## src/rtl/mips_pkg.sv

```systemverilog
// Shared constants for the MIPS multicycle controller: ALU select codes,
// opcode/funct encodings, FSM states and ALU decode classes.
package mips_pkg;

    localparam int unsigned ALU_SEL_W = 5;
    localparam int unsigned OP_W      = 6;

    localparam logic [ALU_SEL_W-1:0] ALU_AND  = 5'b00000;
    localparam logic [ALU_SEL_W-1:0] ALU_OR   = 5'b00001;
    localparam logic [ALU_SEL_W-1:0] ALU_ADD  = 5'b00010;
    localparam logic [ALU_SEL_W-1:0] ALU_XOR  = 5'b00100;
    localparam logic [ALU_SEL_W-1:0] ALU_NOR  = 5'b00101;
    localparam logic [ALU_SEL_W-1:0] ALU_SUB  = 5'b00110;
    localparam logic [ALU_SEL_W-1:0] ALU_SLT  = 5'b00111;
    localparam logic [ALU_SEL_W-1:0] ALU_SLL  = 5'b01000;
    localparam logic [ALU_SEL_W-1:0] ALU_SRL  = 5'b01001;
    localparam logic [ALU_SEL_W-1:0] ALU_SRA  = 5'b01010;
    localparam logic [ALU_SEL_W-1:0] ALU_SLTU = 5'b01011;

    localparam logic [OP_W-1:0] OP_RTYPE = 6'b000000;
    localparam logic [OP_W-1:0] OP_J     = 6'b000010;
    localparam logic [OP_W-1:0] OP_BEQ   = 6'b000100;
    localparam logic [OP_W-1:0] OP_BNE   = 6'b000101;
    localparam logic [OP_W-1:0] OP_ADDI  = 6'b001000;
    localparam logic [OP_W-1:0] OP_ADDIU = 6'b001001;
    localparam logic [OP_W-1:0] OP_SLTI  = 6'b001010;
    localparam logic [OP_W-1:0] OP_SLTIU = 6'b001011;
    localparam logic [OP_W-1:0] OP_ANDI  = 6'b001100;
    localparam logic [OP_W-1:0] OP_ORI   = 6'b001101;
    localparam logic [OP_W-1:0] OP_XORI  = 6'b001110;
    localparam logic [OP_W-1:0] OP_LW    = 6'b100011;
    localparam logic [OP_W-1:0] OP_SW    = 6'b101011;

    localparam logic [OP_W-1:0] FN_SLL  = 6'b000000;
    localparam logic [OP_W-1:0] FN_SRL  = 6'b000010;
    localparam logic [OP_W-1:0] FN_SRA  = 6'b000011;
    localparam logic [OP_W-1:0] FN_ADD  = 6'b100000;
    localparam logic [OP_W-1:0] FN_ADDU = 6'b100001;
    localparam logic [OP_W-1:0] FN_SUB  = 6'b100010;
    localparam logic [OP_W-1:0] FN_SUBU = 6'b100011;
    localparam logic [OP_W-1:0] FN_AND  = 6'b100100;
    localparam logic [OP_W-1:0] FN_OR   = 6'b100101;
    localparam logic [OP_W-1:0] FN_XOR  = 6'b100110;
    localparam logic [OP_W-1:0] FN_NOR  = 6'b100111;
    localparam logic [OP_W-1:0] FN_SLT  = 6'b101010;
    localparam logic [OP_W-1:0] FN_SLTU = 6'b101011;

    typedef enum logic [3:0] {
        S_FETCH, S_DECODE, S_EXEC_R, S_EXEC_I, S_WB_R, S_WB_I, S_MEM_ADDR,
        S_MEM_RD, S_MEM_WR, S_WB_MEM, S_BRANCH, S_JUMP, S_TRAP
    } state_t;

    // Which decode table drives alu_sel in the current state
    typedef enum logic [1:0] {
        CLS_ADD, CLS_SUB, CLS_R, CLS_I
    } alu_cls_t;

endpackage

```

## src/rtl/alu_sel_decode.sv

```systemverilog
// Combinational ALU select decode: (state class, opcode, funct) to
// alu_sel, immediate extension mode and instruction legality.
module alu_sel_decode
    import mips_pkg::*;
(
    input  alu_cls_t             cls,
    input  logic [OP_W-1:0]      opcode,
    input  logic [OP_W-1:0]      funct,
    output logic [ALU_SEL_W-1:0] alu_sel,
    output logic                 imm_zext,
    output logic                 legal
);

    logic [ALU_SEL_W-1:0] r_sel;
    logic [ALU_SEL_W-1:0] i_sel;
    logic                 r_ok;
    logic                 i_ok;
    logic                 i_zext;

    always_comb begin
        r_sel = ALU_ADD;
        r_ok  = 1'b1;
        case (funct)
            FN_ADD, FN_ADDU: r_sel = ALU_ADD;
            FN_SUB, FN_SUBU: r_sel = ALU_SUB;
            FN_AND:          r_sel = ALU_AND;
            FN_OR:           r_sel = ALU_OR;
            FN_XOR:          r_sel = ALU_XOR;
            FN_NOR:          r_sel = ALU_NOR;
            FN_SLT:          r_sel = ALU_SLT;
            FN_SLTU:         r_sel = ALU_SLTU;
            FN_SLL:          r_sel = ALU_SLL;
            FN_SRL:          r_sel = ALU_SRL;
            FN_SRA:          r_sel = ALU_SRA;
            default:         r_ok  = 1'b0;
        endcase
    end

    always_comb begin
        i_sel  = ALU_ADD;
        i_ok   = 1'b1;
        i_zext = 1'b0;
        case (opcode)
            OP_ADDI, OP_ADDIU: i_sel = ALU_ADD;
            OP_ANDI:  begin i_sel = ALU_AND; i_zext = 1'b1; end
            OP_ORI:   begin i_sel = ALU_OR;  i_zext = 1'b1; end
            OP_XORI:  begin i_sel = ALU_XOR; i_zext = 1'b1; end
            OP_SLTI:  i_sel = ALU_SLT;
            OP_SLTIU: i_sel = ALU_SLTU;
            default:  i_ok  = 1'b0;
        endcase
    end

    always_comb begin
        legal = i_ok;
        case (opcode)
            OP_RTYPE:                        legal = r_ok;
            OP_LW, OP_SW, OP_BEQ, OP_BNE, OP_J: legal = 1'b1;
            default:                         legal = i_ok;
        endcase
    end

    always_comb begin
        alu_sel  = ALU_ADD;
        imm_zext = 1'b0;
        case (cls)
            CLS_SUB: alu_sel = ALU_SUB;
            CLS_R:   alu_sel = r_sel;
            CLS_I:   begin alu_sel = i_sel; imm_zext = i_zext; end
            default: alu_sel = ALU_ADD;
        endcase
    end

endmodule

```

## src/rtl/mips_multicycle_ctrl.sv

```systemverilog
// Multicycle MIPS control FSM: sequences fetch/decode/execute/memory/writeback
// and drives ALU select, datapath muxes, strobes and the memory handshake.
module mips_multicycle_ctrl
    import mips_pkg::*;
#(
    parameter int unsigned MEM_TIMEOUT = 255
) (
    input  logic                 clk,
    input  logic                 rst_n,
    input  logic [OP_W-1:0]      opcode,
    input  logic [OP_W-1:0]      funct,
    input  logic                 zero,
    input  logic                 mem_ready,
    output logic                 mem_req,
    output logic                 mem_we,
    output logic                 iord,
    output logic                 ir_write,
    output logic                 pc_write,
    output logic                 reg_write,
    output logic                 reg_dst,
    output logic                 mem_to_reg,
    output logic                 alu_src_a,
    output logic [1:0]           alu_src_b,
    output logic                 imm_zext,
    output logic [1:0]           pc_src,
    output logic [ALU_SEL_W-1:0] alu_sel,
    output logic                 illegal_instr,
    output logic                 bus_error,
    output logic [31:0]          instr_count
);

    localparam int unsigned WAIT_W = (MEM_TIMEOUT > 1) ? $clog2(MEM_TIMEOUT) : 1;

    state_t               state;
    state_t               state_nx;
    logic [WAIT_W-1:0]    wait_cnt;
    alu_cls_t             cls;
    logic [ALU_SEL_W-1:0] dec_sel;
    logic                 dec_zext;
    logic                 dec_legal;
    logic                 waiting_c;
    logic                 timeout_c;
    logic                 retire_c;

    assign cls = (state == S_EXEC_R) ? CLS_R :
                 (state == S_EXEC_I) ? CLS_I :
                 (state == S_BRANCH) ? CLS_SUB : CLS_ADD;

    alu_sel_decode u_alu_sel_decode (
        .cls      (cls),
        .opcode   (opcode),
        .funct    (funct),
        .alu_sel  (dec_sel),
        .imm_zext (dec_zext),
        .legal    (dec_legal)
    );

    // Next state and per-state outputs; reset masks every strobe
    always_comb begin
        state_nx   = state;
        mem_req    = 1'b0;
        mem_we     = 1'b0;
        iord       = 1'b0;
        ir_write   = 1'b0;
        pc_write   = 1'b0;
        reg_write  = 1'b0;
        reg_dst    = 1'b0;
        mem_to_reg = 1'b0;
        alu_src_a  = 1'b0;
        alu_src_b  = 2'b00;
        pc_src     = 2'b00;
        retire_c   = 1'b0;
        alu_sel    = dec_sel;
        imm_zext   = dec_zext;

        case (state)
            S_FETCH: begin
                mem_req   = 1'b1;
                alu_src_b = 2'b01;
                if (mem_ready) begin
                    ir_write = 1'b1;
                    pc_write = 1'b1;
                    state_nx = S_DECODE;
                end
            end
            S_DECODE: begin
                alu_src_b = 2'b11;
                if (!dec_legal) begin
                    state_nx = S_TRAP;
                end else begin
                    case (opcode)
                        OP_RTYPE:      state_nx = S_EXEC_R;
                        OP_LW, OP_SW:  state_nx = S_MEM_ADDR;
                        OP_BEQ, OP_BNE: state_nx = S_BRANCH;
                        OP_J:          state_nx = S_JUMP;
                        default:       state_nx = S_EXEC_I;
                    endcase
                end
            end
            S_EXEC_R: begin
                alu_src_a = 1'b1;
                state_nx  = S_WB_R;
            end
            S_EXEC_I: begin
                alu_src_a = 1'b1;
                alu_src_b = 2'b10;
                state_nx  = S_WB_I;
            end
            S_WB_R: begin
                reg_write = 1'b1;
                reg_dst   = 1'b1;
                retire_c  = 1'b1;
                state_nx  = S_FETCH;
            end
            S_WB_I: begin
                reg_write = 1'b1;
                retire_c  = 1'b1;
                state_nx  = S_FETCH;
            end
            S_MEM_ADDR: begin
                alu_src_a = 1'b1;
                alu_src_b = 2'b10;
                state_nx  = (opcode == OP_LW) ? S_MEM_RD : S_MEM_WR;
            end
            S_MEM_RD: begin
                mem_req = 1'b1;
                iord    = 1'b1;
                if (mem_ready) state_nx = S_WB_MEM;
            end
            S_MEM_WR: begin
                mem_req = 1'b1;
                iord    = 1'b1;
                mem_we  = 1'b1;
                if (mem_ready) begin
                    retire_c = 1'b1;
                    state_nx = S_FETCH;
                end
            end
            S_WB_MEM: begin
                reg_write  = 1'b1;
                mem_to_reg = 1'b1;
                retire_c   = 1'b1;
                state_nx   = S_FETCH;
            end
            S_BRANCH: begin
                alu_src_a = 1'b1;
                pc_src    = 2'b01;
                pc_write  = ((opcode == OP_BEQ) && zero) || ((opcode == OP_BNE) && !zero);
                retire_c  = 1'b1;
                state_nx  = S_FETCH;
            end
            S_JUMP: begin
                pc_src   = 2'b10;
                pc_write = 1'b1;
                retire_c = 1'b1;
                state_nx = S_FETCH;
            end
            S_TRAP:  state_nx = S_TRAP;
            default: state_nx = S_FETCH;
        endcase

        waiting_c = mem_req && !mem_ready;
        timeout_c = (MEM_TIMEOUT != 0) && waiting_c &&
                    (wait_cnt == WAIT_W'(MEM_TIMEOUT - 1));
        if (timeout_c) state_nx = S_TRAP;

        if (!rst_n) begin
            mem_req    = 1'b0;
            mem_we     = 1'b0;
            iord       = 1'b0;
            ir_write   = 1'b0;
            pc_write   = 1'b0;
            reg_write  = 1'b0;
            reg_dst    = 1'b0;
            mem_to_reg = 1'b0;
            alu_src_a  = 1'b0;
            alu_src_b  = 2'b00;
            pc_src     = 2'b00;
            imm_zext   = 1'b0;
            alu_sel    = ALU_ADD;
            retire_c   = 1'b0;
        end
    end

    always_ff @(posedge clk) begin
        if (!rst_n) begin
            state         <= S_FETCH;
            wait_cnt      <= '0;
            illegal_instr <= 1'b0;
            bus_error     <= 1'b0;
            instr_count   <= '0;
        end else begin
            state <= state_nx;
            // Waiting never coincides with a state change except on timeout
            if (waiting_c && !timeout_c) wait_cnt <= wait_cnt + WAIT_W'(1);
            else                         wait_cnt <= '0;
            if ((state == S_DECODE) && !dec_legal) illegal_instr <= 1'b1;
            if (timeout_c)                         bus_error     <= 1'b1;
            if (retire_c) instr_count <= instr_count + 32'd1;
        end
    end

endmodule

```

## config.mk

```make
export PLATFORM = asap7
export DESIGN_NAME = mips_multicycle_ctrl
export DESIGN_NICKNAME = d
export VERILOG_FILES = /design/src/rtl/mips_pkg.sv /design/src/rtl/alu_sel_decode.sv /design/src/rtl/mips_multicycle_ctrl.sv
export SDC_FILE = /design/constraint.sdc
export NUM_CORES = 1
export LEC_CHECK = 0
export CORE_MARGIN = 1
export CORE_UTILIZATION = 64
export CORNER = WC
export DETAILED_ROUTE_END_ITERATION = 10
export DONT_BUFFER_PORTS = 1
export MAX_ROUTING_LAYER = M5
export PLACE_DENSITY = 0.82
export SLEW_MARGIN = 20
export SYNTH_ARGS = -nofsm -noshare
export SYNTH_HDL_FRONTEND = slang
export SYNTH_HIERARCHICAL = 1
export SYNTH_MINIMUM_KEEP_SIZE = 0
export SYNTH_SLANG_ARGS = --single-unit
```

## constraint.sdc

```tcl
# times in ps, capacitances in fF
create_clock -name clk -period 510 [get_ports clk]
set_input_delay 25.5 -clock clk [delete_from_list [all_inputs] [get_ports clk]]
set_output_delay 25.5 -clock clk [all_outputs]
set_load 1 [all_outputs]
```

## asap7_excerpts/config.mk

```make
# Some lines of asap7/config.mk
# A value set with ?= is a default, which the design's own settings replace.
export DONT_USE_CELLS          = *x1p*_ASAP7* *xp*_ASAP7*
export DONT_USE_CELLS          += SDF* ICG*
export IO_PLACER_H             ?= M4
export IO_PLACER_V             ?= M5
export MIN_ROUTING_LAYER       ?= M2
export MIN_CLK_ROUTING_LAYER   ?= M4
export MAX_ROUTING_LAYER       ?= M7
```

## asap7_excerpts/tech.lef

```lef
# Some lines of asap7/lef/asap7_tech_1x_201209.lef
LAYER M2
  TYPE ROUTING ;
  DIRECTION HORIZONTAL ;
  WIDTH 0.018 ;
  PITCH 0.045 0.036 ;
END M2
LAYER M3
  TYPE ROUTING ;
  DIRECTION VERTICAL ;
  PITCH 0.036 ;
  WIDTH 0.018 ;
END M3
LAYER M4
  TYPE ROUTING ;
  DIRECTION HORIZONTAL ;
  PITCH 0.048 ;
  WIDTH 0.024 ;
END M4
LAYER M5
  TYPE ROUTING ;
  DIRECTION VERTICAL ;
  PITCH 0.048 ;
  WIDTH 0.024 ;
END M5
LAYER M6
  TYPE ROUTING ;
  DIRECTION HORIZONTAL ;
  PITCH 0.064 ;
  WIDTH 0.032 ;
END M6
LAYER M7
  TYPE ROUTING ;
  DIRECTION VERTICAL ;
  PITCH 0.064 ;
  WIDTH 0.032 ;
  TYPE ROUTING ;
  DIRECTION VERTICAL ;
END M7
# Some lines of asap7/lef/asap7sc7p5t_28_R_1x_220121a.lef
SITE asap7sc7p5t
  CLASS CORE ;
  SIZE 0.054 BY 0.270 ;
END asap7sc7p5t
```

## asap7_excerpts/setRC.tcl

```tcl
# Some lines of asap7/setRC.tcl
# kohm/um and fF/um, for estimates until the routed wires are extracted.
set_layer_rc -layer M2 -resistance 4.62311E-02 -capacitance 1.84542E-01
set_layer_rc -layer M3 -resistance 3.63251E-02 -capacitance 1.53955E-01
set_layer_rc -layer M4 -resistance 2.03083E-02 -capacitance 1.89434E-01
set_layer_rc -layer M5 -resistance 1.93005E-02 -capacitance 1.71593E-01
set_layer_rc -layer M6 -resistance 1.18619E-02 -capacitance 1.76146E-01
set_layer_rc -layer M7 -resistance 1.25311E-02 -capacitance 1.47030E-01
set_wire_rc -signal -resistance 3.23151E-02 -capacitance 1.73323E-01
set_wire_rc -clock -resistance 5.13971E-02 -capacitance 1.44549E-01
```

## asap7_excerpts/cells.lib

```liberty
/* Parts of the Liberty data used for synthesis and timing (excerpt, values as in the source).
   Cells: for some kinds of gate, the type with the most total area after synthesis (run 1). It also
   covers part of the worst setup path after layout (run 1). Delay tables are given for some arcs of
   that path. Further tables are examples, with their first few index points only. Units and nominal
   conditions, the same in each file, are given once. Everything else is left out. */
/* asap7/lib/NLDM/asap7sc7p5t_AO_RVT_SS_nldm_211120.lib.gz */
library (asap7sc7p5t_AO_RVT_SS_nldm_211120) {
  delay_model : table_lookup;
  capacitive_load_unit (1,ff);
  leakage_power_unit : "1pW";
  time_unit : "1ps";
  voltage_unit : "1V";
  nom_temperature : 100;
  nom_voltage : 0.63;
  operating_conditions (PVT_0P63V_100C) {
    process : 1;
    temperature : 100;
    voltage : 0.63;
  }
  cell (AO21x1_ASAP7_75t_R) {
    area : 0.08748;
    leakage_power () {
      value : 1595.57;
    }
    pin (Y) {
      direction : output;
      function : "(A1 * A2) + (B)";
    }
    pin (A1) {
      direction : input;
      capacitance : 0.514506;
    }
    pin (A2) {
      direction : input;
      capacitance : 0.528252;
    }
    pin (B) {
      direction : input;
      capacitance : 0.529141;
    }
  }
}
/* asap7/lib/NLDM/asap7sc7p5t_INVBUF_RVT_SS_nldm_220122.lib.gz */
library (asap7sc7p5t_INVBUF_RVT_SS_nldm_211120) {
  cell (INVx1_ASAP7_75t_R) {
    area : 0.04374;
    leakage_power () {
      value : 707.158;
    }
    pin (Y) {
      direction : output;
      function : "!A";
    }
    pin (A) {
      direction : input;
      capacitance : 0.578766;
    }
  }
}
/* asap7/lib/NLDM/asap7sc7p5t_SEQ_RVT_SS_nldm_220123.lib */
library (asap7sc7p5t_SEQ_RVT_SS_nldm_220123) {
  power_lut_template (passive_power_template_7x1) {
    variable_1 : input_transition_time;
  }
  cell (DFFHQNx1_ASAP7_75t_R) {
    area : 0.2916;
    leakage_power () {
      value : 3148.24;
    }
    pin (QN) {
      direction : output;
      function : "IQN";
    }
    pin (CLK) {
      direction : input;
      capacitance : 0.446638;
      internal_power () {
        when : "(!D * !QN)";
        fall_power (passive_power_template_7x1) {
          index_1 ("5, 10");
          values ( \
            "0.451302, 0.449199" \
          );
        }
      }
    }
    pin (D) {
      direction : input;
      capacitance : 0.524726;
    }
    ff (IQN,IQNN) {
      clocked_on : "CLK";
      next_state : "!D";
    }
  }
}
/* asap7/lib/NLDM/asap7sc7p5t_SIMPLE_RVT_SS_nldm_211120.lib.gz */
library (asap7sc7p5t_SIMPLE_RVT_SS_nldm_211120) {
  lu_table_template (delay_template_7x7_x1) {
    variable_1 : input_net_transition;
    variable_2 : total_output_net_capacitance;
  }
  cell (AND3x1_ASAP7_75t_R) {
    area : 0.08748;
    leakage_power () {
      value : 1507.8;
    }
    pin (Y) {
      direction : output;
      function : "(A * B * C)";
    }
    pin (A) {
      direction : input;
      capacitance : 0.548668;
    }
    pin (B) {
      direction : input;
      capacitance : 0.511133;
    }
    pin (C) {
      direction : input;
      capacitance : 0.510343;
    }
  }
  cell (AND4x1_ASAP7_75t_R) {
    area : 0.10206;
    pin (Y) {
      direction : output;
      function : "(A * B * C * D)";
      timing () {
        related_pin : "B";
        timing_sense : positive_unate;
        timing_type : combinational;
        cell_rise (delay_template_7x7_x1) {
          index_1 ("5, 10, 20, 40, 80, 160, 320");
          index_2 ("0.72, 1.44, 2.88, 5.76, 11.52, 23.04, 46.08");
          values ( \
            "41.2075, 47.7128, 58.716, 78.2764, 115.579, 189.352, 336.595", \
            "42.3584, 48.8892, 59.8913, 79.4636, 116.759, 190.543, 337.783", \
            "44.5637, 51.158, 62.1317, 81.7258, 119.025, 192.821, 340.045", \
            "49.3543, 55.7968, 66.75, 86.3224, 123.52, 197.304, 344.544", \
            "57.5649, 64.2542, 75.4826, 95.1994, 132.571, 206.376, 353.638", \
            "70.1957, 77.0123, 88.434, 108.48, 146.364, 220.27, 367.512", \
            "89.2526, 96.5832, 108.334, 128.777, 166.628, 241.102, 388.857" \
          );
        }
      }
    }
    pin (A) {
      direction : input;
      capacitance : 0.553061;
    }
    pin (B) {
      direction : input;
      capacitance : 0.510941;
    }
    pin (C) {
      direction : input;
      capacitance : 0.507309;
    }
    pin (D) {
      direction : input;
      capacitance : 0.526481;
    }
  }
  cell (NOR2x2_ASAP7_75t_R) {
    area : 0.1458;
    pin (Y) {
      direction : output;
      function : "(!A * !B)";
      timing () {
        related_pin : "A";
        timing_sense : negative_unate;
        timing_type : combinational;
        cell_fall (delay_template_7x7_x1) {
          index_1 ("5, 10, 20, 40, 80, 160, 320");
          index_2 ("1.44, 2.88, 5.76, 11.52, 23.04, 46.08, 92.16");
          values ( \
            "11.87, 15.5269, 22.6704, 36.7496, 64.7385, 120.591, 232.216", \
            "13.6307, 17.3218, 24.4752, 38.583, 66.4719, 122.514, 233.964", \
            "17.3394, 21.0261, 28.1682, 42.2903, 70.3239, 126.044, 237.526", \
            "23.4837, 28.217, 35.8655, 49.7861, 77.8658, 133.561, 245", \
            "32.3433, 38.6908, 49.063, 65.4783, 93.3332, 148.762, 260.024", \
            "44.9581, 53.5705, 68.2918, 90.2638, 124.331, 180.395, 291.219", \
            "63.4885, 75.2719, 95.1089, 125.308, 172.747, 242.665, 354.188" \
          );
        }
      }
    }
    pin (A) {
      direction : input;
      capacitance : 1.81013;
    }
    pin (B) {
      direction : input;
      capacitance : 1.92722;
    }
  }
  cell (OR2x2_ASAP7_75t_R) {
    area : 0.08748;
    pin (Y) {
      direction : output;
      function : "(A) + (B)";
      timing () {
        related_pin : "B";
        timing_sense : positive_unate;
        timing_type : combinational;
        cell_fall (delay_template_7x7_x1) {
          index_1 ("5, 10, 20, 40, 80, 160, 320");
          index_2 ("1.44, 2.88, 5.76, 11.52, 23.04, 46.08, 92.16");
          values ( \
            "34.7275, 39.9326, 48.5445, 63.5951, 92.0088, 148.013, 259.644", \
            "35.9717, 41.1937, 49.8034, 64.8681, 93.2879, 149.302, 260.933", \
            "38.7949, 44.0292, 52.6406, 67.7275, 96.1593, 152.161, 263.814", \
            "45.0362, 50.2291, 58.7949, 73.7992, 102.232, 158.231, 269.898", \
            "54.9314, 60.3567, 69.2034, 84.3822, 112.741, 168.696, 280.325", \
            "68.0099, 73.7412, 82.8681, 98.4139, 127.151, 182.829, 294.345", \
            "84.452, 90.7767, 100.509, 116.217, 145.016, 201.208, 313.146" \
          );
        }
      }
    }
    pin (A) {
      direction : input;
      capacitance : 0.473034;
    }
    pin (B) {
      direction : input;
      capacitance : 0.486821;
    }
  }
  cell (OR3x1_ASAP7_75t_R) {
    area : 0.08748;
    leakage_power () {
      value : 1201.74;
    }
    pin (Y) {
      direction : output;
      function : "(A) + (B) + (C)";
    }
    pin (A) {
      direction : input;
      capacitance : 0.549179;
    }
    pin (B) {
      direction : input;
      capacitance : 0.510903;
    }
    pin (C) {
      direction : input;
      capacitance : 0.511424;
    }
  }
}
```

# [Use of the excerpt's cells after synthesis (run 1)]
[synth_cells_by_type] cell="DFFHQNx1" n=46 total_area_um2=13.414
[synth_cells_by_type] cell="AND3x1" n=35 total_area_um2=3.062
[synth_cells_by_type] cell="INVx1" n=58 total_area_um2=2.537
[synth_cells_by_type] cell="AO21x1" n=28 total_area_um2=2.449
[synth_cells_by_type] cell="OR3x1" n=27 total_area_um2=2.362
[synth_cells_by_type] cell="AND4x1" n=14 total_area_um2=1.429
[synth_cells_by_type] cell="OR2x2" n=9 total_area_um2=0.787
[synth_cells_by_type] cell="NOR2x2" n=2 total_area_um2=0.292
[synth_cells_by_type] cell="types not in the excerpt (39)" n=207 total_area_um2=23.226
[synth_cells_by_type] cell="all cells" n=426 total_area_um2=49.557

# [Slew, load and delay along the final worst setup path (run 1)]
# With extracted wires. A load is pins plus wire; the timer also models wire resistance, so a delay can differ from the table's value at that load.
[layout_launch] path_kind="register to output" launch_clk_at_ps=83.0
[layout_arcs] cell="DFFHQNx1" arc="CLK -> QN" edge_in_out="rise -> fall" wire_delay_in_ps=0.0 input_transition_ps=65.1 load_fF=3.03 cell_delay_ps=110.2
[layout_arcs] cell="XOR2x2" arc="A -> Y" edge_in_out="fall -> rise" wire_delay_in_ps=0.3 input_transition_ps=56.9 load_fF=0.88 cell_delay_ps=60.1
[layout_arcs] cell="AND3x2" arc="C -> Y" edge_in_out="rise -> rise" wire_delay_in_ps=0.1 input_transition_ps=16.4 load_fF=3.14 cell_delay_ps=51.5
[layout_arcs] cell="AND4x1" arc="B -> Y" edge_in_out="rise -> rise" wire_delay_in_ps=0.5 input_transition_ps=35.0 load_fF=1.73 cell_delay_ps=56.8
[layout_arcs] cell="AND3x2" arc="B -> Y" edge_in_out="rise -> rise" wire_delay_in_ps=0.0 input_transition_ps=37.6 load_fF=2.51 cell_delay_ps=53.4
[layout_arcs] cell="NOR2x2" arc="A -> Y" edge_in_out="rise -> fall" wire_delay_in_ps=0.2 input_transition_ps=30.5 load_fF=0.51 cell_delay_ps=17.8
[layout_arcs] cell="OR2x2" arc="B -> Y" edge_in_out="fall -> fall" wire_delay_in_ps=0.0 input_transition_ps=15.3 load_fF=1.16 cell_delay_ps=36.4
[layout_capture] arrival_ps=470.5 required_ps=484.5 setup_slack_ps=14.0

==> impl_results.md, run 1 <==
* Area growth from synthesis to layout at 3.80%
* Starting utilization of the core area at between 60% and 70%
* M4 Track Usage GR at slightly below 4%
* Number of global-route vias before repair at around 3,500
* Fraction of the cycle the final worst path needs at a little over nine tenths
* Reg-to-reg critical path endpoint: instr_count[25]$_SDFFE_PN0P_
* Dominant cell type by count on the critical path: AND3x2_ASAP7_75t_R
* Setup repair after global routing missed its margin: yes
* Part of the total power dissipated in the clock network at ~17%
* Total clock sinks at 46
* PnR worst setup slack at about 14 ps
* Overall Global Routing Usage at between 10 and 15%
* Largest family of logic cells by synthesized area: simple AND/OR/NAND/NOR gates
* Source of the worst hold timing path: opcode[2]
* Die X at 10.8 um
* Cell Pwr Density at 4980 mW/mm2
* Total core area at about 76 um2
* Total negative setup slack at 0 ps
* FMAX at 2020 MHz
* CP cell instances: XOR2x2 > AND3x2 > AND4x1 > AND3x2 > NOR2x2 > OR2x2
* Worst Skew at about 10 ps
* Global-route layer with the greatest usage: M3
* Total routed wirelength at just under 1 mm
* Internal Power at around 0.00016 W
* Cts bufs inserted at 5
* Detailed placer's ending HPWL at approximately 740 um
* Share of flip-flops with an asynchronous set or reset at 0%
* Synthesized-area fraction occupied by and/or/nand/nor cells at ~38%
* Hold EP: state[2]$_SDFFE_PN0P_
* Most common cell after layout, fill and taps aside: INVx1_ASAP7_75t_R
* Global-route wire length before repair at roughly 1.6 mm
* Number of nets still failing antenna checks after routing at 0
* Synth Area per Inst at roughly 0.12 um2
* Sequential share of power at about two fifths
* Detailed-route via count at between 3,000 and 4,000
* Number of antenna cells inserted at 0
* Crit path max-delay family: simple AND/OR/NAND/NOR gates
* Rel. slew slack at 36.2%
* Largest net degree at the start of global routing at 40
* Synth warn at 33
* Clock-pin transition on the worst setup and hold timing paths at approximately 65 ps
* Final core utilization at between 60% and 70%
* Count of unique library cells instantiated by Yosys at between 40 and 50
* Type of the worst setup path: flop to output pin
* Peak VDD IR at around 2.2 mV
* WL per Instance at 2.01 um
* Fraction of power consumed by combinational cells at 44.1%
* Net Sw Frac at 37.3%
* Hold path depth at 4
* Classification of the worst-slack hold path: primary input to flop
* Post-synthesis net count at 442
* Buf/Inv on CP at 0
* Skew-Pair Late Insertion Delay at between 80 and 90 ps
* Die outline area at about 120 um2
* Primary flip-flop cell chosen by synthesis mapping: DFFHQNx1_ASAP7_75t_R
* Filler cell count at ~410
* Category of the worst setup path launch point: flop
* Final hold viol count at 0
* Commonest cells after routing, fill and taps aside: INVx1_ASAP7_75t_R (58), DFFHQNx1_ASAP7_75t_R (46), AND3x1_ASAP7_75t_R (33), AND2x2_ASAP7_75t_R (30), AO21x1_ASAP7_75t_R (28)
* Number of detailed-routing iterations run before antenna repair at 4
* M2 Use GR at about 22%
* Global-route M3 utilization at a little under a quarter
* Deepest level of the CTS H-tree at 2
* Max stage delay cell, worst path: DFFHQNx1_ASAP7_75t_R
* Global placement routability congestion at 0.608
* Die boundary height at approximately 11 um
* Iteration-0 DRC count of the detailed router at about 130
* Post-synthesis compound-gate area fraction at 21.7%
* Final critical-path required period at around 500 ps
* Max-Cap Viols at 0
* Synth Cell Area at between 40 and 50 um2
* Measured slew at the worst slew-check pin at 204 ps
* Quantity of I/O buffers inserted on ports at 0
* Overall overflow remaining after global route at 0
* Post-layout net count at 445
* Synth Instances at 426
* Status: finished, final reports clean
* Remaining routing DRC violations at 0
* Maximum buffer depth of the clock tree at 2
* R2R Setup Slk at between 20 and 30 ps
* Worst r2r path cells at 6
* Flip-flop and latch count after synthesis at 46
* Largest stage delay on the critical path at approximately 110 ps
* Number of primary I/O pins at a little under 70
* Crit. End Element: output pin
* Clock tree root buffer cell: BUFx2_ASAP7_75t_R
* Critical R2R Launch: state[0]$_SDFFE_PP0P_
* Worst path required time at approximately 480 ps
* Maximum fanout count along the critical path at 4
* Endpoint arrival time on the critical path at roughly 470 ps
* Worst slack after detailed placement at between 15 and 20 ps
* Fraction of final layout cells sized beyond drive strength 1 at between 30% and 40%
* Adder-cell share of the synthesized area at less than 1%
* Cell count along the critical path at 6
* Proportion of synthesized chip area in sequential cells at around 27%
* Average via count per standard cell at approximately 8
* TritonCTS clock tree: built
* Leakage Power at a little over 600 nW
* Core Rows at 32
* Final setup viols at 0
* Parity-gate share of the synthesized area counting xor and xnor cells at 2.27%
* Power spent charging and discharging nets at between 0.00009 and 0.0001 W
* Max-slew violation count at 0
-- worst reg2reg max path: cells and delay by family (launching register included) --
family	cells	stage delay, ps
AO/OA/AOI/OAI	2	162
AND/OR/NAND/NOR	3	161
buffers and inverters	1	45
flip-flops	1	97
-- flip-flops by register name, indices dropped and copies added, names as in the netlist --
| signal | cells |
|---|---|
| state | 4 |
| instr_count | 32 |
| wait_cnt | 8 |
| illegal_instr | 1 |
| bus_error | 1 |
-- metal layers --
metal  routed length, um  up-vias
M7                     0        -
M6                     0        0
M5                    40        0
M4                   110       45
M3                   496      259
M2                   345     2020
M1                     -     1518
-- Yosys cell counts (2+ instances only) --
| master | instances | share of area, % |
|---|---|---|
| OR3x1_ASAP7_75t_R | 27 | 4.8 |
| OR4x2_ASAP7_75t_R | 4 | 0.94 |
| AO21x1_ASAP7_75t_R | 28 | 4.9 |
| AO31x2_ASAP7_75t_R | 3 | 1.4 |
| AND2x2_ASAP7_75t_R | 30 | 5.3 |
| OA31x2_ASAP7_75t_R | 5 | 2.2 |
| OR4x1_ASAP7_75t_R | 12 | 2.5 |
| NAND2x1_ASAP7_75t_R | 14 | 2.5 |
| OR5x2_ASAP7_75t_R | 2 | 0.53 |
| XOR2x2_ASAP7_75t_R | 3 | 0.97 |
| OAI21x1_ASAP7_75t_R | 8 | 1.9 |
| NOR2x1_ASAP7_75t_R | 20 | 3.5 |
| BUFx2_ASAP7_75t_R | 14 | 2.1 |
| INVx1_ASAP7_75t_R | 58 | 5.1 |
| BUFx6f_ASAP7_75t_R | 3 | 0.88 |
| XNOR2x2_ASAP7_75t_R | 4 | 1.3 |
| NOR3x1_ASAP7_75t_R | 3 | 0.97 |
| NOR2x2_ASAP7_75t_R | 2 | 0.59 |
| AOI211x1_ASAP7_75t_R | 2 | 0.71 |
| BUFx3_ASAP7_75t_R | 3 | 0.53 |
| AO22x1_ASAP7_75t_R | 3 | 0.79 |
| AND3x1_ASAP7_75t_R | 35 | 6.2 |
| OR2x2_ASAP7_75t_R | 9 | 1.6 |
| BUFx5_ASAP7_75t_R | 3 | 0.71 |
| AND5x1_ASAP7_75t_R | 13 | 3.1 |
| AOI21x1_ASAP7_75t_R | 4 | 0.94 |
| OR5x1_ASAP7_75t_R | 9 | 2.1 |
| AO21x2_ASAP7_75t_R | 2 | 0.41 |
| AOI221x1_ASAP7_75t_R | 2 | 0.82 |
| DFFHQNx1_ASAP7_75t_R | 46 | 27 |
| AO211x2_ASAP7_75t_R | 2 | 0.94 |
| OA21x2_ASAP7_75t_R | 20 | 4.1 |
| OA211x2_ASAP7_75t_R | 6 | 1.4 |
| AND4x1_ASAP7_75t_R | 14 | 2.9 |
-- cell families after synthesis --
group,Yosys count
compound gates,89
simple gates,198
buf+inv,84
flops,46
other cells,1
xor+xnor,7
fa+ha+maj,1
-- worst max path at each step --
| stage | from | endpoint |
|---|---|---|
| 2_1_floorplan | instr_count[9]$_SDFFE_PN0P_ | instr_count[28]$_SDFFE_PN0P_ |
| 3_3_place_gp | instr_count[8]$_SDFFE_PN0P_ | instr_count[28]$_SDFFE_PN0P_ |
| 3_5_place_dp | instr_count[8]$_SDFFE_PN0P_ | instr_count[28]$_SDFFE_PN0P_ |
| 4_1_cts | state[3]$_SDFFE_PN0P_ | alu_sel[1] |
| 5_1_grt | state[3]$_SDFFE_PN0P_ | alu_sel[1] |
| 6_report | state[3]$_SDFFE_PN0P_ | alu_sel[1] |
-- power groups by stage --
| stage | clock network [W] | logic (W) | registers [W] |
|---|---|---|---|
| finish | 0.0000446 | 0.000113 | 0.0000987 |
| global placement | 0 | 0.000103 | 0.000105 |
| detailed placement | 0 | 0.000103 | 0.000105 |
| global route | 0.0000478 | 0.000118 | 0.0000992 |
| CTS | 0.0000447 | 0.000111 | 0.0000987 |
| floorplan | 0 | 0.0000984 | 0.000102 |
-- repair_timing --
item	4_1_cts	5_1_grt
hold endpoints to repair	42	4
gates resized for setup	2	4
cloned	0	0
setup buffers	4	0
endpoints found under the setup margin	2	8
hold buffers	3	3
-- metrics by stage --
step	total power, W	instance area, um2	cells	hold slack (ps)
2_1_floorplan	0.000201	49.6	426	68.5
3_3_place_gp	0.000207	49.8	476	31.9
4_1_cts	0.000254	51.1	491	1.03
3_5_place_dp	0.000208	49.8	476	31.5
5_1_grt	0.000265	51.4	494	0.830
6_report	0.000256	51.4	494	6.11
-- cell type report --
class	count	area (um2)	area share, %
Clock inverter	1	0.102	0.198
Clock buffer	7	0.642	1.25
Tap cell	64	1.87	3.63
Inverter	59	2.61	5.07
Tie cell	1	0.0437	0.0850
Timing Repair Buffer	21	1.62	3.15
Sequential cell	46	13.4	26.1
Multi-Input combinational cell	295	31.1	60.5
Note: power is estimated with default switching activity, not from simulation.
==> run 2, diff against run 1 <==
--- a/config.mk
+++ b/config.mk
@@ -15,6 +15,4 @@
 export SLEW_MARGIN = 20
 export SYNTH_ARGS = -nofsm -noshare
 export SYNTH_HDL_FRONTEND = slang
-export SYNTH_HIERARCHICAL = 1
-export SYNTH_MINIMUM_KEEP_SIZE = 0
 export SYNTH_SLANG_ARGS = --single-unit
==> impl_results.md, run 2 <==
* Global-route layer with the greatest usage: M3
* Flip-flop and latch count after synthesis at between 40 and 50
* Source of the worst hold timing path: opcode[3]
* Crit path to: alu_sel[1]
* Global placement routability congestion at between 0.6 and 0.7
* Buf/Inv on CP at 1
* Category of the worst setup path launch point: flop
* Remaining routing DRC violations at 0
* Worst path required time at between 400 and 500 ps
* Endpoint arrival time on the critical path at ~470 ps
* Deepest level of the CTS H-tree at 2
* Global-route M3 utilization at between 20% and 30%
* M2 Use GR at 21.8%
* Post-synthesis net count at 447
* Type of the worst setup path: flop to output pin
* Quantity of I/O buffers inserted on ports at 0
* Most common cell after layout, fill and taps aside: INVx1_ASAP7_75t_R
* Filler cell count at ~420
* Number of primary I/O pins at 69
* Crit path max-delay family: simple AND/OR/NAND/NOR gates
* Reg-to-reg critical path endpoint: instr_count[31]$_SDFFE_PN0P_
* Fraction of the cycle the final worst path needs at a little over nine tenths
* Total core area at around 76 um2
* Share of flip-flops with an asynchronous set or reset at 0%
* Max-slew violation count at 0
* Measured slew at the worst slew-check pin at approximately 190 ps
* Core Rows at 32
* Maximum fanout count along the critical path at 7
* Proportion of synthesized chip area in sequential cells at a little over a quarter
* Number of detailed-routing iterations run before antenna repair at 4
* R2R Setup Slk at 55 ps
* Status: finished, final reports clean
* Starting utilization of the core area at 66.3%
* Iteration-0 DRC count of the detailed router at a little over 90
* Rel. slew slack at approximately two fifths
* Synth warn at 1
* Cell with the most instances after synthesis: INVx1_ASAP7_75t_R
* Total routed wirelength at 1.06 mm
* Synthesized-area fraction occupied by and/or/nand/nor cells at 36.2%
* Cell area after layout at between 50 and 60 um2
* Max stage delay cell, worst path: DFFHQNx1_ASAP7_75t_R
* Synth Area per Inst at roughly 0.12 um2
* Average via count per standard cell at around 8
* Primary flip-flop cell chosen by synthesis mapping: DFFHQNx1_ASAP7_75t_R
* Fraction of final layout cells sized beyond drive strength 1 at ~28%
* Post-layout net count at 444
* Die X at about 11 um
* Number of nets still failing antenna checks after routing at 0
* CP cell instances: BUFx2 > NOR2x1 > AND5x1 > AND3x1 > AOI21x1 > AO21x1
* Area growth from synthesis to layout at 3.79%
* Cell count along the critical path at 6
* Clock-pin transition on the worst setup and hold timing paths at roughly 64 ps
* Largest net degree at the start of global routing at 36
* Cell taking the most area after synthesis: DFFHQNx1_ASAP7_75t_R
* Cts bufs inserted at 5
* Synth Instances at around 430
* Max-Cap Viols at 0
* Commonest cells after routing, fill and taps aside: INVx1_ASAP7_75t_R (56), DFFHQNx1_ASAP7_75t_R (46), AND3x1_ASAP7_75t_R (39), OR3x1_ASAP7_75t_R (28), AO21x1_ASAP7_75t_R (26)
* Worst Skew at ~12 ps
* WL per Instance at around 2.1 um
* Overall Global Routing Usage at around 14%
* Number of global-route vias before repair at around 3,500
* Largest family of logic cells by synthesized area: simple AND/OR/NAND/NOR gates
* Flip-flop count of the largest register, all copies and words added at 32
* Count of unique library cells instantiated by Yosys at 35
* Maximum buffer depth of the clock tree at 2
* Setup crit start: state[0]$_SDFFE_PP0P_
* Peak VDD IR at about 2.2 mV
* Placement-stage cell area at 50.8 um2
* Total negative setup slack at 0 ps
* Classification of the worst-slack hold path: primary input to flop
* FMAX at 2000 MHz
* M4 Track Usage GR at around 3.2%
* Adder-cell share of the synthesized area at 0%
* Global-route wire length before repair at around 1.7 mm
* Final setup viols at 0
* Overall overflow remaining after global route at 0
* Number of antenna cells inserted at 0
* Crit. End Element: output pin
* Largest registers: instr_count (32), wait_cnt (8), state (4)
* TritonCTS clock tree: built
* Final hold viol count at 0
* Detailed-route via count at 3,890
* Die boundary height at ~11 um
* Detailed placer's ending HPWL at just under 800 um
* Largest stage delay on the critical path at around 110 ps
* Total clock sinks at 46
* Leakage Power at between 600 and 700 nW
* Parity-gate share of the synthesized area counting xor and xnor cells at under 10%
* Cell Pwr Density at about 4600 mW/mm2
* Skew-Pair Late Insertion Delay at around 88 ps
* Register bank with the most flops: instr_count
* Share of the synthesized area in the top cell type at a little over a quarter
* Clock tree root buffer cell: BUFx2_ASAP7_75t_R
* Worst r2r path cells at 6
* Synth Cell Area at 50.4 um2
* Critical R2R Launch: state[1]$_SDFFE_PP0P_
* Leading cell types by count after synthesis: INVx1_ASAP7_75t_R (56), DFFHQNx1_ASAP7_75t_R (46), AND3x1_ASAP7_75t_R (39)
* Ranking of synthesized cells by area: DFFHQNx1_ASAP7_75t_R (27%), AND3x1_ASAP7_75t_R (6.8%), INVx1_ASAP7_75t_R (4.9%), OR3x1_ASAP7_75t_R (4.9%), OA21x2_ASAP7_75t_R (4.7%)
* Final critical-path required period at approximately 500 ps
* Die outline area at ~120 um2
* Post-synthesis compound-gate area fraction at between 20% and 30%
run 2: power breakdown:
part	internal [W]	leakage (nW)	switching [W]
Combinational	0.0000455	483	0.0000501
Sequential	0.0000928	117	0.00000469
Clock	0.0000164	12.1	0.0000291
run 2: final cells by class:
| cell class | count | area (um2) | share of cell area, % |
|---|---|---|---|
| Clock buffer | 6 | 0.569 | 1.09 |
| Clock inverter | 2 | 0.190 | 0.362 |
| Inverter | 56 | 2.45 | 4.68 |
| Multi-Input combinational cell | 296 | 32.1 | 61.3 |
| Sequential cell | 46 | 13.4 | 25.6 |
| Tap cell | 64 | 1.87 | 3.57 |
| Tie cell | 1 | 0.0437 | 0.0836 |
| Timing Repair Buffer | 22 | 1.72 | 3.29 |
run 2: metrics by stage:
step	utilization, %	hold WS, ps	std cells	worst slack (ps)	total power [W]
final	68.8	3.52	493	9.55	0.000239
after global routing	68.8	1.23	493	-1.48	0.000245
after CTS	68.3	0.845	489	5.15	0.000235
after detailed placement	66.7	36.6	475	73.6	0.000190
after global placement	66.7	36.5	475	81.6	0.000190
after floorplan	-	66.4	431	97.9	0.000184
run 2: worst reg2reg max path, stage by stage, from the launching register on:
cell and delay, ps:
DFFHQNx1_ASAP7_75t_R 104, BUFx2_ASAP7_75t_R 46, AND2x4_ASAP7_75t_R 40, AO211x2_ASAP7_75t_R 49, AO211x2_ASAP7_75t_R 93, OA31x2_ASAP7_75t_R 74
OA21x2_ASAP7_75t_R 32
run 2: kinds of logic (layout without fill, tap and decap cells):
kind of cell	after synthesis	count (layout)
flops	46	46
simple gates	192	192
other cells	1	1
buf+inv	88	86
compound gates	99	99
xor+xnor	5	5
run 2: worst min path at each step:
stage | to | cells past startpoint | slack (ps)
global placement | instr_count[11]$_SDFFE_PN0P_ | 1 | 36
detailed placement | instr_count[13]$_SDFFE_PN0P_ | 1 | 37
global route | state[0]$_SDFFE_PP0P_ | 4 | 1
finish | state[0]$_SDFFE_PP0P_ | 4 | 4
floorplan | instr_count[1]$_SDFFE_PN0P_ | 2 | 66
CTS | instr_count[5]$_SDFFE_PN0P_ | 3 | 0.8
run 2: what timing repair did:
item,4_1_cts,5_1_grt
cloned,0,0
setup endpoints to repair,1,2
hold buffers,5,2
setup buffers,1,2
endpoints found under the hold margin,42,2
resized for setup,2,1
run 2: metal layers:
layer | vias to the layer above | routed length [um]
M1 | 1522 | -
M2 | 2041 | 356
M3 | 277 | 553
M4 | 50 | 108
M5 | 0 | 38
M6 | 0 | 0
M7 | - | 0
==> run 3, diff against run 2 <==
--- a/config.mk
+++ b/config.mk
@@ -5,6 +5,7 @@
 export SDC_FILE = /design/constraint.sdc
 export NUM_CORES = 1
 export LEC_CHECK = 0
+export ABC_AREA = 1
 export CORE_MARGIN = 1
 export CORE_UTILIZATION = 64
 export CORNER = WC
@@ -15,4 +16,6 @@
 export SLEW_MARGIN = 20
 export SYNTH_ARGS = -nofsm -noshare
 export SYNTH_HDL_FRONTEND = slang
+export SYNTH_HIERARCHICAL = 1
+export SYNTH_MINIMUM_KEEP_SIZE = 0
 export SYNTH_SLANG_ARGS = --single-unit
==> impl_results.md, run 3 <==
* Rel. slew slack at between 40% and 50%
* Wire length the detailed router placed on M2 at roughly 370 um
* Clock-pin transition on the worst setup and hold timing paths at roughly 60 ps
* Max stage delay cell, worst path: DFFHQNx1_ASAP7_75t_R
* Status: finished, final reports clean
* Largest stage delay on the critical path at 103 ps
* Crit. End Element: output pin
* Ranking of synthesized cells by area: DFFHQNx1_ASAP7_75t_R (24%), NOR2x1_ASAP7_75t_R (14%), NAND2x1_ASAP7_75t_R (9.5%), INVx1_ASAP7_75t_R (6.5%), AOI21x1_ASAP7_75t_R (6.2%)
* Worst Skew at 10.3 ps
* Remaining routing DRC violations at 0
* Measured slew at the worst slew-check pin at between 150 and 200 ps
* Number of detailed-routing iterations run before antenna repair at 3
* Classification of the worst-slack hold path: primary input to flop
* Share of the synthesized area in the top cell type at 23.9%
* CP cell instances: INVx3 > NAND2x2 > NOR2x1 > AO22x2 > AND2x2 > AND3x1 > AOI21x1 > OR2x2
* Crit path max-delay family: simple AND/OR/NAND/NOR gates
* Leading cell types by count after synthesis: NOR2x1_ASAP7_75t_R (88), INVx1_ASAP7_75t_R (83), NAND2x1_ASAP7_75t_R (61)
* Final critical-path required period at slightly below 500 ps
* Setup crit start: state[3]$_SDFFE_PN0P_
* Maximum fanout count along the critical path at 5
* Placement-stage cell area at ~57 um2
* Total clock sinks at 46
* Post-synthesis net count at between 500 and 600
* M4 Routed Length at about 98 um
* Worst r2r path cells at 9
* Cts bufs inserted at 5
* Synth Area per Inst at about 0.11 um2
* Flip-flop count of the largest register, all copies and words added at 32
* Max-Cap Viols at 0
* Synth Instances at a little over 500
* Iteration-0 DRC count of the detailed router at 47
* Total negative setup slack at 0 ps
* Fraction of the cycle the final worst path needs at 97.3%
* Fraction of final layout cells sized beyond drive strength 1 at 20.9%
* Number of nets still failing antenna checks after routing at 0
* Cell with the most instances after synthesis: NOR2x1_ASAP7_75t_R
* Sequential Area at approximately 13 um2
* Buf/Inv on CP at 1
* Critical R2R Launch: state[1]$_SDFFE_PP0P_
* Deepest level of the CTS H-tree at 2
* Die outline area at between 100 and 150 um2
* Core Rows at 34
* Synth Cell Area at approximately 56 um2
* Cell count along the critical path at 8
* Hold path depth at 4
* Filler cell count at around 470
* Category of the worst setup path launch point: flop
* Worst path required time at between 400 and 500 ps
* Detailed-route via count at 4,016
* Die X at approximately 11 um
* WL per Instance at around 1.8 um
* Leakage Power at 676 nW
* Hold EP: state[3]$_SDFFE_PN0P_
* FMAX at between 2000 and 2500 MHz
* Endpoint arrival time on the critical path at 471 ps
* Reg-to-reg critical path endpoint: instr_count[31]$_SDFFE_PN0P_
* Final hold viol count at 0
* Count of unique library cells instantiated by Yosys at 34
* Largest net degree at the start of global routing at 23
* Clock tree root buffer cell: BUFx2_ASAP7_75t_R
* Most common cell after layout, fill and taps aside: NOR2x1_ASAP7_75t_R
* Final setup viols at 0
* Overall Global Routing Usage at 13.2%
* Post-layout net count at around 540
* Share of flip-flops with an asynchronous set or reset at 0%
* Final core utilization at 68.7%
* Peak VDD IR at 1.80 mV
* R2R Setup Slk at between 15 and 20 ps
* Uppermost routed layer: M5
* Global placement routability congestion at roughly 0.6
* Detailed placer's ending HPWL at roughly 830 um
* Max-slew violation count at 0
* Number of global-route vias before repair at 3,821
* Commonest cells after routing, fill and taps aside: NOR2x1_ASAP7_75t_R (88), INVx1_ASAP7_75t_R (80), NAND2x1_ASAP7_75t_R (61), DFFHQNx1_ASAP7_75t_R (44), AND3x1_ASAP7_75t_R (35)
* Number of antenna cells inserted at 0
* Flip-flop and latch count after synthesis at 46
* Proportion of synthesized chip area in sequential cells at 23.9%
* Die boundary height at between 10 and 15 um
* Overall overflow remaining after global route at 0
* Average via count per standard cell at 6.76
* Starting utilization of the core area at around two thirds
* Cell area after layout at about 60 um2
* Type of the worst setup path: flop to output pin
* Total routed wirelength at 1.04 mm
* Global-route wire length before repair at 1.69 mm
* Setup repair after global routing missed its margin: no
* Cell Pwr Density at between 4000 and 5000 mW/mm2
* Total core area at about 85 um2
* Skew-Pair Late Insertion Delay at around 85 ps
* Area growth from synthesis to layout at 4.34%
* Area of the multi-input gates at approximately 37 um2
* Largest registers: instr_count (32), wait_cnt (8), state (4)
* Number of primary I/O pins at a little under 70
* Primary flip-flop cell chosen by synthesis mapping: DFFHQNx1_ASAP7_75t_R
* Register bank with the most flops: instr_count
* Maximum buffer depth of the clock tree at 2
* TritonCTS clock tree: built
* Synth warn at 33
* Cell taking the most area after synthesis: DFFHQNx1_ASAP7_75t_R
* Quantity of I/O buffers inserted on ports at 0
* Wire length on M3 at approximately 530 um
* Source of the worst hold timing path: opcode[2]
run 3: cell count changes in the layout (fill, tap and decap cells not counted), sizes merged, moves of 10 or more:
| cell | previous run | this run |
|---|---|---|
| OR3 | 28 | 8 |
| NAND3 | 0 | 12 |
| NAND2 | 13 | 68 |
| AOI21 | 3 | 30 |
| OR4 | 16 | 2 |
| OA21 | 23 | 12 |
| AND4 | 17 | 4 |
| OAI21 | 7 | 24 |
| AO21 | 26 | 16 |
| INV | 58 | 89 |
| OR5 | 10 | 0 |
| NOR2 | 25 | 94 |
run 3: per-layer routing:
layer	up-vias	GRT usage, %
M1	1631	-
M2	2139	20.9
M3	199	22.4
M4	47	3.45
M5	0	1.92
M6	0	-
M7	-	-
run 3: cell families after synthesis:
group                     Yosys count  share of synthesized area, %
and+or+nand+nor                   268                          46.0
buffers and inverters             102                          10.0
AOI/OAI and AO/OA                  88                          17.5
DFF                                46                          23.9
xor gates and xnor gates            9                          2.57
other                               1                        0.0779
run 3: final cells by class:
| class | instances | area share [%] |
|---|---|---|
| timing repair buffer | 19 | 2.44 |
| clock inverter | 1 | 0.124 |
| sequential | 46 | 22.9 |
| tie | 1 | 0.0747 |
| clock buffer | 6 | 0.821 |
| tap | 68 | 3.38 |
| multi-input combinational | 365 | 63.3 |
| inverter | 88 | 6.87 |
run 3: repair_timing:
item | CTS | global route
endpoints found under the setup margin | 5 | 4
pin swaps | 0 | 1
endpoints found under the hold margin | 28 | 0
hold buffers | 5 | 0
resized for setup | 3 | 5
setup buffers | 4 | 3
run 3: worst register-to-register path: stages (launching register included):
cell and delay (ps):
DFFHQNx2_ASAP7_75t_R 131, BUFx2_ASAP7_75t_R 47, NAND2x1_ASAP7_75t_R 32, NOR2x1_ASAP7_75t_R 33, AOI21x1_ASAP7_75t_R 43, AOI21x1_ASAP7_75t_R 40, BUFx2_ASAP7_75t_R 66, NAND3x1_ASAP7_75t_R 40
OAI21x1_ASAP7_75t_R 21, NOR2x1_ASAP7_75t_R 20
run 3: metrics by stage:
stage          setup slack (ps)  hold WS, ps  total power (W)  cells
4_1_cts                   0.787         6.21         0.000244    591
5_1_grt                  0.0352         8.21         0.000256    594
6_report                   13.9         8.33         0.000248    594
3_5_place_dp               38.5         33.7         0.000204    575
2_1_floorplan              70.3         74.0         0.000202    514
3_3_place_gp               49.0         33.5         0.000203    575
run 3: power breakdown:
part,switching [W],internal (W),leakage [nW],total [W]
logic,0.0000704,0.0000397,550,0.000111
clock network,0.0000268,0.0000114,7.66,0.0000382
registers,0.00000562,0.0000937,118,0.0000994
run 3: worst max-delay path by stage:
stage	to	slack, ps
after CTS	alu_sel[1]	0.8
after floorplan	alu_sel[1]	70
final	alu_sel[1]	14
after detailed placement	instr_count[31]$_SDFFE_PN0P_	39
after global placement	instr_count[31]$_SDFFE_PN0P_	49
after global routing	instr_count[31]$_SDFFE_PN0P_	0.04
